File: config.mk
export PLATFORM = ihp-sg13g2
export DESIGN_NAME = fwd_ctrl_unit
export DESIGN_NICKNAME = d
export VERILOG_FILES = /design/src/rtl/cpu_pkg.sv /design/src/rtl/fwd_sel.sv /design/src/rtl/fwd_ctrl_unit.sv
export SDC_FILE = /design/constraint.sdc
export NUM_CORES = 1
export LEC_CHECK = 0
export BUFFER_PORTS_ARGS = -buffer_cell sg13g2_buf_2
export CORE_MARGIN = 25
export CORE_UTILIZATION = 35
export CTS_BUF_LIST = sg13g2_buf_2
export DETAILED_ROUTE_END_ITERATION = 8
export SLEW_MARGIN = 20
export SYNTH_ARGS = -nofsm -noshare
export SYNTH_HDL_FRONTEND = slang
export SYNTH_SLANG_ARGS = --single-unit
File: constraint.sdc
create_clock -name clk -period 1.2 [get_ports clk]
set_input_delay 0.12 -clock clk [delete_from_list [all_inputs] [get_ports clk]]
set_output_delay 0.12 -clock clk [all_outputs]
set_load 0.02 [all_outputs]
File: src/rtl/cpu_pkg.sv
// Shared pipeline definitions: forwarding mux select codes and the per-stage
// destination-register metadata record carried by the hazard shadow pipeline.
package cpu_pkg;

  localparam int REG_W = 5;

  localparam logic [1:0] FWD_RF  = 2'b00;
  localparam logic [1:0] FWD_WB  = 2'b01;
  localparam logic [1:0] FWD_MEM = 2'b10;

  typedef struct packed {
    logic [REG_W-1:0] dest;
    logic             rw;
    logic             mr;
  } stage_meta_t;

  localparam stage_meta_t META_BUBBLE = '0;

endpackage

File: src/rtl/fwd_sel.sv
// Operand forwarding comparator: picks MEM, WB or register-file source for one
// ALU operand from the producer metadata sitting in the MEM and WB stages.
module fwd_sel #(
  parameter int REG_W = cpu_pkg::REG_W
) (
  input  logic [REG_W-1:0] src,
  input  logic [REG_W-1:0] mem_dest,
  input  logic             mem_rw,
  input  logic [REG_W-1:0] wb_dest,
  input  logic             wb_rw,
  output logic [1:0]       sel
);
  import cpu_pkg::*;

  logic mem_hit;
  logic wb_hit;

  // Register 0 is hardwired, so a write to it must never be forwarded.
  assign mem_hit = mem_rw && (mem_dest != '0) && (mem_dest == src);
  assign wb_hit  = wb_rw  && (wb_dest  != '0) && (wb_dest  == src);

  always_comb begin
    // NOTE: assign a default before any branch so no path leaves sel unassigned (no latch).
    sel = FWD_RF;
    if (mem_hit)     sel = FWD_MEM;
    else if (wb_hit) sel = FWD_WB;
  end

endmodule

File: src/rtl/fwd_ctrl_unit.sv
// Forwarding and load-use hazard controller: shadows EX/MEM/WB destination
// metadata, drives operand mux selects, and stalls one cycle on load-use.
module fwd_ctrl_unit #(
  parameter int REG_W = cpu_pkg::REG_W,
  parameter int CNT_W = 16
) (
  input  logic             clk,
  input  logic             rst_n,
  input  logic [REG_W-1:0] id_rs,
  input  logic [REG_W-1:0] id_rt,
  input  logic [REG_W-1:0] id_dest,
  input  logic             id_reg_write,
  input  logic             id_mem_read,
  input  logic             flush,
  output logic [1:0]       fwd_a,
  output logic [1:0]       fwd_b,
  output logic             stall,
  output logic [CNT_W-1:0] stall_cnt
);
  import cpu_pkg::*;

  logic [REG_W-1:0] ex_rs;
  logic [REG_W-1:0] ex_rt;
  stage_meta_t      ex_meta;
  stage_meta_t      mem_meta;
  stage_meta_t      wb_meta;
  logic             bubble;

  // A load in EX whose result the ID instruction needs cannot be forwarded in
  // time; a taken branch discards that consumer anyway, so flush suppresses it.
  assign stall = !flush && ex_meta.mr && (ex_meta.dest != '0) &&
                 ((ex_meta.dest == id_rs) || (ex_meta.dest == id_rt));

  assign bubble = stall || flush;

  always_ff @(posedge clk or negedge rst_n) begin
    // NOTE: sequential state uses non-blocking (<=) so all stages advance from the same pre-edge values.
    if (!rst_n) begin
      ex_rs    <= '0;
      ex_rt    <= '0;
      ex_meta  <= META_BUBBLE;
      mem_meta <= META_BUBBLE;
      wb_meta  <= META_BUBBLE;
    end else begin
      if (bubble) begin
        ex_rs   <= '0;
        ex_rt   <= '0;
        ex_meta <= META_BUBBLE;
      end else begin
        ex_rs   <= id_rs;
        ex_rt   <= id_rt;
        ex_meta <= '{dest: id_dest, rw: id_reg_write, mr: id_mem_read};
      end
      mem_meta <= ex_meta;
      wb_meta  <= mem_meta;
    end
  end

  always_ff @(posedge clk or negedge rst_n) begin
    if (!rst_n) begin
      stall_cnt <= '0;
    end else if (stall && (stall_cnt != '1)) begin
      stall_cnt <= stall_cnt + CNT_W'(1);
    end
  end

  fwd_sel #(.REG_W(REG_W)) u_fwd_a (
    .src      (ex_rs),
    .mem_dest (mem_meta.dest),
    .mem_rw   (mem_meta.rw),
    .wb_dest  (wb_meta.dest),
    .wb_rw    (wb_meta.rw),
    .sel      (fwd_a)
  );

  fwd_sel #(.REG_W(REG_W)) u_fwd_b (
    .src      (ex_rt),
    .mem_dest (mem_meta.dest),
    .mem_rw   (mem_meta.rw),
    .wb_dest  (wb_meta.dest),
    .wb_rw    (wb_meta.rw),
    .sel      (fwd_b)
  );

endmodule

==> run_results.csv, run 1 <==
group,metric,value,unit
timing,setup_ws,-0.0990,ns
cells_and_area,regArea,2220,um^2
detailed_routing,routed_via_density,5.44,
global_routing,gr-usage-all-layers,4.22,%
die,core_area,10600,um^2
timing,fin_crit_sh,108,%
flow_run,maxCapViolCount,0,
worst_setup_path,end_kind,"output port",
logic_synthesis,synthTopCellsByCount,"dfrbpq_1 (45), xor2_1 (32), inv_1 (23)",
placement,port_buffers,40,
die,die_area,23900,um^2
logic_synthesis,synth_nets,219,
detailed_routing,vias,1605,
clock_tree,cts_max_level,3,
cells_and_area,final_cells,295,
die,io_pins,41,
clock_tree,worstSkewPairLatency,0.26,ns
clock_tree,cts_root_buf,"buf_2",
detailed_routing,drtAntennaViolNets,0,
timing,drv_fanout,0,
run_status,status,"finished, violations left",
timing,max-slew-margin-rel,89.9,%
worst_setup_path,crit_required,1.08,ns
worst_setup_path,cp_common_cell,"nor4_2",
global_routing,grt_pass1_vias,1755,
die,num_rows,27,
logic_synthesis,yosys.area.top_type,"dfrbpq_1",
clock_tree,numCtsBuffers,9,
placement,dpl.cell_count,260,
cells_and_area,layout-drive-gt1-share,40.7,%
worst_setup_path,slowest_stage,"dfrbpq_2",
placement,dp_hpwl,5410,um
logic_synthesis,yosys_warnings,1,
power_and_ir_drop,p_leak,373,nW
clock_tree,cts_tree,"built",
worst_setup_path,critPathLaunchType,"flip-flop",
hold_path,hold_class,"in2reg",
cells_and_area,fill_cells,624,
logic_synthesis,syn_inst,199,
worst_setup_path,path_max_fanout,4,
logic_synthesis,yosysMostFrequentCell,"dfrbpq_1",
die,tapCellCount,0,
placement,place_area,4340,um^2
detailed_routing,drt-initial-drc-count,104,
cells_and_area,area_delta_synth_final,33.5,%
detailed_routing,wire_per_inst,24.7,um
detailed_routing,firstDrtPassIters,4,
timing,fin_crit,1.30,ns
logic_synthesis,synth.distinct_cells,25,
clock_tree,cts_sinks,45,
cells_and_area,final_cell_area,5120,um^2
worst_setup_path,crit_arrival,1.18,ns
global_routing,grt_antenna_before_repair,0,
logic_synthesis,synth_ff_type,"dfrbpq_1",
detailed_routing,post-route-drc-count,0,
die,initial_core_util,36.1,%
run_status,violations,"negative setup slack",
placement,gp_congestion,0.488,
global_routing,grt_first_pass_wirelength,11300,um
global_routing,grt_overflow,0,
cells_and_area,multi_input_area,1690,um^2
cells_and_area,post-route-util,48.1,%
worst_setup_path,cpPeakStageDelay,0.22,ns
timing,hold_viol,0,
power_and_ir_drop,total_power,2.96,mW
logic_synthesis,netlist.area_leader.share,57.5,%
worst_setup_path,path_buf_inv,1,
logic_synthesis,ys_ff_latch,45,
clock_tree,cts_max_path_buffers,2,
power_and_ir_drop,ir_drop,2.72,mV
logic_synthesis,synth_area_leaders,"dfrbpq_1 (58%), xor2_1 (12%), nor2_1 (4.2%)",
logic_synthesis,syn-cell-area,3830,um^2
global_routing,grt_start_max_net_pins,9,
worst_setup_path,path_delay_family,"simple AND/OR/NAND/NOR gates",
detailed_routing,routed_wl,7280,um
timing,maxSlewViolCount,0,
timing,rsz0062_at_grt,"yes",
clock_tree,path_clk_slew,0.07,ns
die,die_h,155,um
cells_and_area,final_nets,314,
cells_and_area,diodes,0,
logic_synthesis,synth_area_per_cell,19.3,um^2
worst_setup_path,crit_chain,"or4_1, o21ai_1, nor4_2, nor4_2, buf_2",
timing,fmax,0.770,GHz
placement,dp_slack,-0.0223,ns
logic_synthesis,synth_seq_area_share,57.5,%
die,dieWidth,155,um
timing,finalClockSkew,0.00907,ns
timing,tightest_slew,0.253,ns
timing,setup_viol,22,
worst_setup_path,critical_path_class,"reg2out",
power_and_ir_drop,p_per_area,579,nW/um^2
logic make-up after synthesis:
group / Yosys count / synth area share [%]
AOI/OAI and AO/OA: 6 / 1.47
muxes: 2 / 0.947
and+or+nand+nor: 74 / 18.9
xor gates and xnor gates: 42 / 15.9
DFF: 45 / 57.5
buffers and inverters: 30 / 5.25
tightest hold or removal path, delay by kind of cell:
kind	cells	cell delay [ns]
buffers and inverters	2	0.10
and+or+nand+nor	1	0.03
layout make-up:
| cell class | instances | area share (%) |
|---|---|---|
| inverters | 23 | 2.45 |
| multi-input cells | 124 | 33.0 |
| repair buffers | 91 | 19.2 |
| clock inverters | 3 | 0.319 |
| clock buffers | 9 | 1.60 |
| flip-flops and latches | 45 | 43.4 |
flip-flops by register name (all words and copies together) (netlist names):
name,count
wb_meta,6
stall_cnt,16
mem_meta,6
ex_rt,5
ex_meta,7
ex_rs,5
metrics by stage:
stage / hold slack (ns) / TNS [ns]
after floorplan: 0.184 / 0
after global placement: 0.185 / -0.0126
after detailed placement: 0.184 / -0.0399
after CTS: 0.00719 / -0.545
after global routing: 0.000106 / -3.05
final: 0.0210 / -0.750
final timing paths:
kind	startpoint	slack, ns	depth (start not counted)	endpoint
min in group asynchronous	rst_n	0.08	1	stall_cnt[7]$_DFFE_PN0P_
max in group asynchronous	rst_n	0.72	3	ex_rs[2]$_DFF_PN0_
min reg2reg	ex_meta[1]$_DFF_PN0_	0.20	0	mem_meta[1]$_DFF_PN0_
min	id_rt[1]	0.02	3	ex_rt[1]$_DFF_PN0_
max reg2reg	ex_meta[3]$_DFF_PN0_	-0.03	8	ex_meta[2]$_DFF_PN0_
max	mem_meta[6]$_DFF_PN0_	-0.1	5	fwd_b[0]
cell usage in the layout (no fill, tap or decap):
cell type      instances
buf_2                 56
dfrbpq_1              35
xor2_1                32
inv_1                 26
buf_1                 25
nor2_2                18
nor4_2                16
xnor2_1               10
dfrbpq_2              10
dlygate4sd3_1          8
or4_1                  6
nand3_1                6
buf_8                  6
nor3_2                 5
nor2_1                 5
nand2_1                5
o21ai_1                4
nand4_1                4
buf_4                  4
nand2b_1               3
mux2_1                 2
a22oi_1                1
and4_2                 1
or2_1                  1
and3_1                 1
nand2b_2               1
nand2_2                1
a21oi_1                1
or2_2                  1
buf_16                 1
metal layers:
metal	global-route usage (%)	vias up	routed length [um]	part of all wire (%)
Metal5	0	-	0	0
Metal1	-	880	-	-
Metal4	0	0	170	2.3
Metal3	5.67	31	2590	36
Metal2	12.0	694	4510	62
report_power, final:
group          switching (mW)  internal (mW)
clock network           0.317          0.156
logic                   0.182          0.171
registers              0.0409           2.09
total                   0.540           2.42
repair_timing:
action / in CTS / in global routing
hold endpoints to repair: 6 / 2
hold buffers: 6 / 2
pin swaps: 11 / 23
endpoints found under the setup margin: 12 / 37
setup buffers: 9 / 8
gates resized for setup: 26 / 49
Note: power is estimated with default switching activity, not from simulation.
==> run 2: changes to the inputs <==
--- a/config.mk
+++ b/config.mk
@@ -10,6 +10,8 @@
 export CORE_UTILIZATION = 35
 export CTS_BUF_LIST = sg13g2_buf_2
 export DETAILED_ROUTE_END_ITERATION = 8
+export PLACE_DENSITY = 0.68
+export SKIP_LAST_GASP = 1
 export SLEW_MARGIN = 20
 export SYNTH_ARGS = -nofsm -noshare
 export SYNTH_HDL_FRONTEND = slang
==> constraint.sdc (replaced) <==
create_clock -name clk -period 1.1 [get_ports clk]
set_input_delay 0.11 -clock clk [delete_from_list [all_inputs] [get_ports clk]]
set_output_delay 0.11 -clock clk [all_outputs]
set_load 0.02 [all_outputs]
==> run 2 against run 1 <==
The run still ends with negative setup slack unresolved. Register-to-register slack worse by 0.14 ns. Setup slack worse by 0.11 ns. Global-route usage is 0.083 points higher. Clock skew is 0.0017 ns higher. Non-clock buffer count is 40 higher. Clock-buffer cell count stayed put. Via count is 9.9% higher. Sequential power is 9.4% higher. First-iteration DRC count is 13% higher. Total power is 9.7% higher. Combinational power is 13% higher. Critical path type unchanged. Largest power group unchanged.
==> run_results.csv, run 2 (same netlist as run 1, synthesis figures left out) <==
group,metric,value,unit
placement,dp_slack,-0.127,ns
die,die_h,155,um
timing,max-slew-margin-rel,91.7,%
timing,setup_ws,-0.204,ns
timing,fin_crit,1.30,ns
detailed_routing,drt-metal2-wl,4420,um
detailed_routing,routed_wl,7460,um
run_status,status,"finished, violations left",
power_and_ir_drop,ir_drop,3.53,mV
worst_setup_path,critPathLaunchType,"flip-flop",
timing,fin_crit_sh,119,%
cells_and_area,final_common_cell,"buf_1",
worst_setup_path,path_max_fanout,3,
clock_tree,numCtsBuffers,9,
cells_and_area,final_cells,335,
die,dieWidth,155,um
clock_tree,cts_tree,"built",
detailed_routing,drt-initial-drc-count,118,
detailed_routing,drtAntennaViolNets,0,
detailed_routing,vias,1764,
detailed_routing,topRoutingLayerUsed,"Metal4",
cells_and_area,layout-drive-gt1-share,31.6,%
global_routing,grt_antenna_before_repair,0,
power_and_ir_drop,p_leak,361,nW
timing,hold_viol,0,
cells_and_area,area_delta_synth_final,38.7,%
cells_and_area,post-route-util,50.0,%
placement,dpl.cell_count,292,
timing,hold_ws,0.0576,ns
global_routing,grt_pass1_vias,1805,
timing,rsz0062_at_grt,"yes",
global_routing,grt_first_pass_wirelength,11400,um
die,core_area,10600,um^2
clock_tree,cts_max_path_buffers,2,
detailed_routing,wl_metal3,2890,um
clock_tree,cts_sinks,45,
flow_run,maxCapViolCount,0,
timing,fmax,0.767,GHz
placement,gp_congestion,0.488,
clock_tree,cts_max_level,3,
cells_and_area,diodes,0,
hold_path,hold_class,"in2reg",
worst_setup_path,r2r_slack,-0.17,ns
global_routing,grt_overflow,0,
worst_setup_path,crit_required,0.99,ns
clock_tree,cts_root_buf,"buf_2",
die,tapCellCount,0,
timing,setup_viol,38,
detailed_routing,wire_per_inst,22.3,um
detailed_routing,metal4_wirelength,150,um
placement,port_buffers,40,
timing,drv_fanout,0,
run_status,violations,"negative setup slack",
cells_and_area,regMostFlops,"stall_cnt",
cells_and_area,largest_reg_flops,16,
die,die_area,23900,um^2
global_routing,gr-usage-all-layers,4.31,%
power_and_ir_drop,p_per_area,611,nW/um^2
cells_and_area,final_cell_mix,"buf_1 (65), buf_2 (58), xor2_1 (32)",
worst_setup_path,end_kind,"output port",
global_routing,grt_start_max_net_pins,9,
die,initial_core_util,36.1,%
timing,maxSlewViolCount,0,
worst_setup_path,critical_path_class,"reg2out",
timing,tightest_slew,0.207,ns
clock_tree,path_clk_slew,0.07,ns
detailed_routing,post-route-drc-count,0,
cells_and_area,fill_cells,624,
cells_and_area,final_nets,354,
clock_tree,worstSkewPairLatency,0.27,ns
die,num_rows,27,
die,io_pins,41,
cells_and_area,reg.largest.list,"stall_cnt: 16 flops, ex_meta: 7 flops",
timing,finalClockSkew,0.0107,ns
worst_setup_path,crit_arrival,1.19,ns
detailed_routing,firstDrtPassIters,4,
detailed_routing,routed_via_density,5.27,
power_and_ir_drop,total_power,3.25,mW
placement,dp_hpwl,5450,um
run 2: report_power, final:
part	internal [mW]	total, mW	switching (mW)
clock	0.170	0.518	0.348
sequential	2.29	2.33	0.0383
combinational	0.196	0.399	0.203
run 2: area by class of cell:
type / instances / area, um^2 / area share, %
flip-flops and latches: 45 / 2230 / 42.0
multi-input cells: 124 / 1610 / 30.3
repair buffers: 131 / 1250 / 23.5
inverters: 23 / 125 / 2.35
clock inverters: 3 / 16.3 / 0.307
clock buffers: 9 / 81.6 / 1.54
run 2: metrics by stage:
stage | area (um^2) | setup TNS [ns]
final | 5320 | -5.12
after CTS | 5170 | -4.58
after floorplan | 3840 | -0.0606
after global placement | 4620 | -1.23
after detailed placement | 4620 | -1.95
after global routing | 5320 | -8.45
run 2: critical path, stage by stage, from the launching register on:
cell      delay (ns)
dfrbpq_2        0.20
buf_1           0.06
or4_1           0.21
o21ai_1         0.14
nand2b_1        0.11
buf_2           0.09
nor2_2          0.04
buf_8           0.08
run 2: repair_timing:
action                                  CTS  global route
pin swaps                                19            15
endpoints found under the setup margin   36            38
gates resized for setup                  35            11
setup buffers                            14            14
hold buffers                              9             0
hold endpoints to repair                  9             0
run 2: metal layers:
layer   up-vias  global-route usage [%]
Metal5        -                       0
Metal4        0                       0
Metal3       32                    6.02
Metal2      768                    11.9
Metal1      964                       -
run 2: final timing paths:
| path | startpoint | to | cells after the start |
|---|---|---|---|
| max in group asynchronous | rst_n | mem_meta[1]$_DFF_PN0_ | 3 |
| worst min register to register | ex_meta[1]$_DFF_PN0_ | mem_meta[1]$_DFF_PN0_ | 0 |
| worst max-delay path | ex_meta[3]$_DFF_PN0_ | stall | 7 |
| min in group asynchronous | rst_n | stall_cnt[0]$_DFFE_PN0P_ | 1 |
| worst max register to register | ex_meta[6]$_DFF_PN0_ | stall_cnt[4]$_DFFE_PN0P_ | 8 |
| worst min-delay path | id_rt[0] | ex_rt[0]$_DFF_PN0_ | 4 |
==> run 3: changes to the inputs <==
--- a/config.mk
+++ b/config.mk
@@ -5,6 +5,7 @@
 export SDC_FILE = /design/constraint.sdc
 export NUM_CORES = 1
 export LEC_CHECK = 0
+export ABC_AREA = 1
 export BUFFER_PORTS_ARGS = -buffer_cell sg13g2_buf_2
 export CORE_MARGIN = 25
 export CORE_UTILIZATION = 35
==> run 3 against run 2 <==
The run still ends with negative setup slack unresolved. Sequential share of layout area fell by 0.83 points. Final cell count increased by 2.1%. Register-to-register slack got worse by 0.13 ns. Clock-buffer cell count is 4 higher. Flip-flop and latch count is the same. Area after synthesis grew 4.2%. Clock skew up 0.0029 ns. Non-clock buffer count fell by 17. Clock power up 15%. Combinational power fell by 23%. Routed wire length fell by 1.2%. Core utilization shrank 0.12 points.
==> run_results.csv, run 3 <==
group,metric,value,unit
run_status,status,"finished, violations left",
run_status,violations,"negative setup slack",
cells_and_area,largest_reg_flops,16,
timing,fmax,0.716,GHz
timing,tightest_slew,0.225,ns
worst_setup_path,end_kind,"flip-flop",
power_and_ir_drop,clock_power_share,18.6,%
logic_synthesis,syn-cell-area,4000,um^2
placement,port_buffers,40,
worst_setup_path,slowest_stage,"dfrbpq_2",
die,io_pins,41,
timing,max-slew-margin-rel,91.0,%
timing,setup_ws,-0.296,ns
global_routing,grt_antenna_before_repair,0,
logic_synthesis,synth_seq_area_share,55.2,%
worst_setup_path,cp-endpoint,"stall_cnt[14]$_DFFE_PN0P_",
timing,rsz0062_at_grt,"yes",
clock_tree,cts_tree,"built",
cells_and_area,area_delta_synth_final,35.2,%
power_and_ir_drop,power.share.combinational,9.6,%
worst_setup_path,critPathLaunchType,"flip-flop",
placement,dpl.cell_count,298,
timing,drv_fanout,0,
timing,finalClockSkew,0.0136,ns
worst_setup_path,setup.worst_path.start,"stall_cnt[0]$_DFFE_PN0P_",
logic_synthesis,yosys.area.top_type,"dfrbpq_1",
detailed_routing,vias,1707,
cells_and_area,reg.largest.list,"stall_cnt: 16 flops, ex_meta: 7 flops",
cells_and_area,final_common_cell,"buf_2",
timing,setup_viol,38,
logic_synthesis,synth.area.mux_share,0,%
logic_synthesis,yosys_warnings,1,
worst_setup_path,r2r_cells,10,
power_and_ir_drop,ir_drop,5.01,mV
global_routing,grt_start_max_net_pins,9,
global_routing,grt_first_pass_wirelength,11500,um
timing,hold_ws,0.0309,ns
clock_tree,cts_sinks,45,
flow_run,maxCapViolCount,0,
placement,gp_congestion,0.498,
clock_tree,worstSkewPairLatency,0.27,ns
clock_tree,cts_max_path_buffers,2,
cells_and_area,final_nets,357,
worst_setup_path,crit_arrival,1.55,ns
detailed_routing,wire_per_inst,21.5,um
detailed_routing,drtAntennaViolNets,0,
logic_synthesis,synth_compound_area_share,2.32,%
logic_synthesis,synthTopCellsByCount,"dfrbpq_1 (45), nor2b_1 (24), nand2_2 (22)",
detailed_routing,firstDrtPassIters,4,
die,die_h,157,um
die,num_rows,27,
cells_and_area,final_cell_mix,"buf_2 (58), buf_1 (43), dfrbpq_1 (35)",
hold_path,hold_class,"in2reg",
worst_setup_path,path_max_fanout,4,
cells_and_area,final_cells,342,
cells_and_area,final_cell_area,5400,um^2
logic_synthesis,synth_ff_type,"dfrbpq_1",
logic_synthesis,syn_inst,221,
power_and_ir_drop,swShare,16.5,%
power_and_ir_drop,p_per_area,593,nW/um^2
logic_synthesis,synth.distinct_cells,22,
die,dieWidth,157,um
placement,dp_hpwl,5500,um
timing,fin_crit,1.40,ns
logic_synthesis,synth_nets,241,
cells_and_area,layout-drive-gt1-share,38.6,%
worst_setup_path,r2r-start,"stall_cnt[0]$_DFFE_PN0P_",
die,core_area,10800,um^2
logic_synthesis,yosysMostFrequentCell,"dfrbpq_1",
power_and_ir_drop,seq_power_share,71.8,%
detailed_routing,post-route-drc-count,0,
logic_synthesis,synth_area_per_cell,18.1,um^2
worst_setup_path,r2r-end,"stall_cnt[14]$_DFFE_PN0P_",
logic_synthesis,synth_area_leaders,"dfrbpq_1 (55%), xnor2_1 (7.6%), nand2_2 (6.0%)",
die,initial_core_util,36.9,%
cells_and_area,regMostFlops,"stall_cnt",
worst_setup_path,cpPeakStageDelay,0.21,ns
worst_setup_path,cp_common_cell,"nor3_2",
worst_setup_path,crit_required,1.25,ns
global_routing,grt_overflow,0,
clock_tree,cts_max_level,3,
placement,place_area,4710,um^2
logic_synthesis,synthSimpleGateAreaFrac,25.4,%
power_and_ir_drop,p_leak,376,nW
detailed_routing,drt-initial-drc-count,83,
cells_and_area,diodes,0,
clock_tree,path_clk_slew,0.07,ns
die,die_area,24600,um^2
worst_setup_path,r2r_slack,-0.30,ns
clock_tree,cts_root_buf,"buf_2",
detailed_routing,routed_wl,7370,um
cells_and_area,post-route-util,49.9,%
detailed_routing,routed_via_density,4.99,
timing,hold_viol,0,
worst_setup_path,critical_path_class,"reg2reg",
die,tapCellCount,0,
logic_synthesis,synthXorXnorAreaFrac,12.4,%
global_routing,grt_pass1_vias,1857,
power_and_ir_drop,internal_power,2.67,mW
global_routing,gr-usage-all-layers,4.28,%
timing,fin_crit_sh,127,%
logic_synthesis,synth_comb_area_leader,"simple AND/OR/NAND/NOR gates",
clock_tree,numCtsBuffers,9,
worst_setup_path,crit_chain,"nand2_2, nor3_2, nand4_1, nor3_2, nand3_1, nor3_2, buf_2, nand3_1, nand2_1, nor2b_2",
logic_synthesis,ys_ff_latch,45,
power_and_ir_drop,p_switching,0.527,mW
placement,dp_slack,-0.341,ns
timing,maxSlewViolCount,0,
logic_synthesis,netlist.area_leader.share,55.2,%
[run 3: changes by cell type after synthesis, moves of 5 or more]
cell	before	now
inv_1	23	16
nand2_1	6	16
nand2_2	0	22
nand3_1	6	21
nor2_1	22	7
nor2b_1	0	24
nor4_1	14	7
or4_1	6	1
xnor2_1	10	21
xor2_1	32	13
[run 3: kinds of logic (layout without fill, tap and decap cells)]
logic type,Yosys count,after routing
AND/OR/NAND/NOR,107,107
XOR/XNOR,34,34
AO/OA/AOI/OAI,10,10
buffers and inverters,25,146
flip-flops,45,45
[run 3: cell type report]
| class | count | area (um^2) |
|---|---|---|
| flip-flops and latches | 45 | 2220 |
| clock inverters | 3 | 16.3 |
| fillers | 619 | 5430 |
| inverters | 16 | 92.5 |
| clock buffers | 13 | 118 |
| multi-input cells | 151 | 1730 |
| repair buffers | 114 | 1220 |
[run 3: through the flow]
stage	total power, mW	TNS [ns]
finish	3.20	-7.31
global route	3.32	-12.47
CTS	3.20	-7.83
detailed placement	2.58	-6.48
global placement	2.57	-4.99
floorplan	2.47	-9.18
[run 3: metal layers]
layer / track usage (%) / wire length [um] / vias to the layer above
Metal5: 0 / 0 / -
Metal4: 0 / 59 / 0
Metal3: 6.46 / 2990 / 16
Metal2: 11.2 / 4320 / 710
Metal1: - / - / 981
[run 3: worst min path at each step]
stage	from	slack (ns)	cells after the start	endpoint
floorplan	ex_meta[1]$_DFF_PN0_	0.18	0	mem_meta[1]$_DFF_PN0_
global placement	ex_meta[1]$_DFF_PN0_	0.19	0	mem_meta[1]$_DFF_PN0_
detailed placement	ex_meta[1]$_DFF_PN0_	0.19	0	mem_meta[1]$_DFF_PN0_
CTS	id_rs[4]	0.003	2	ex_rs[4]$_DFF_PN0_
global route	id_rs[0]	0.004	3	ex_rs[0]$_DFF_PN0_
finish	id_rt[0]	0.03	2	ex_rt[0]$_DFF_PN0_
[run 3: worst max-delay path: cells and delay by family (launching register included)]
kind	cells	cell delay [ns]
AND/OR/NAND/NOR	9	0.97
flip-flops	1	0.21
buffers and inverters	1	0.12
[run 3: power by group through the flow]
| stage | clock [mW] | sequential (mW) | combinational (mW) |
|---|---|---|---|
| after CTS | 0.616 | 2.29 | 0.291 |
| final | 0.595 | 2.30 | 0.309 |
| after global placement | 0 | 2.34 | 0.234 |
| after floorplan | 0 | 2.35 | 0.118 |
| after detailed placement | 0 | 2.34 | 0.239 |
| after global routing | 0.684 | 2.29 | 0.341 |
[run 3: repair_timing]
action | 4_1_cts | 5_1_grt
cloned | 0 | 0
endpoints found under the hold margin | 10 | 2
endpoints found under the setup margin | 38 | 38
pin swaps | 10 | 13
gates resized for setup | 22 | 26
setup buffers | 10 | 8
hold buffers | 10 | 2
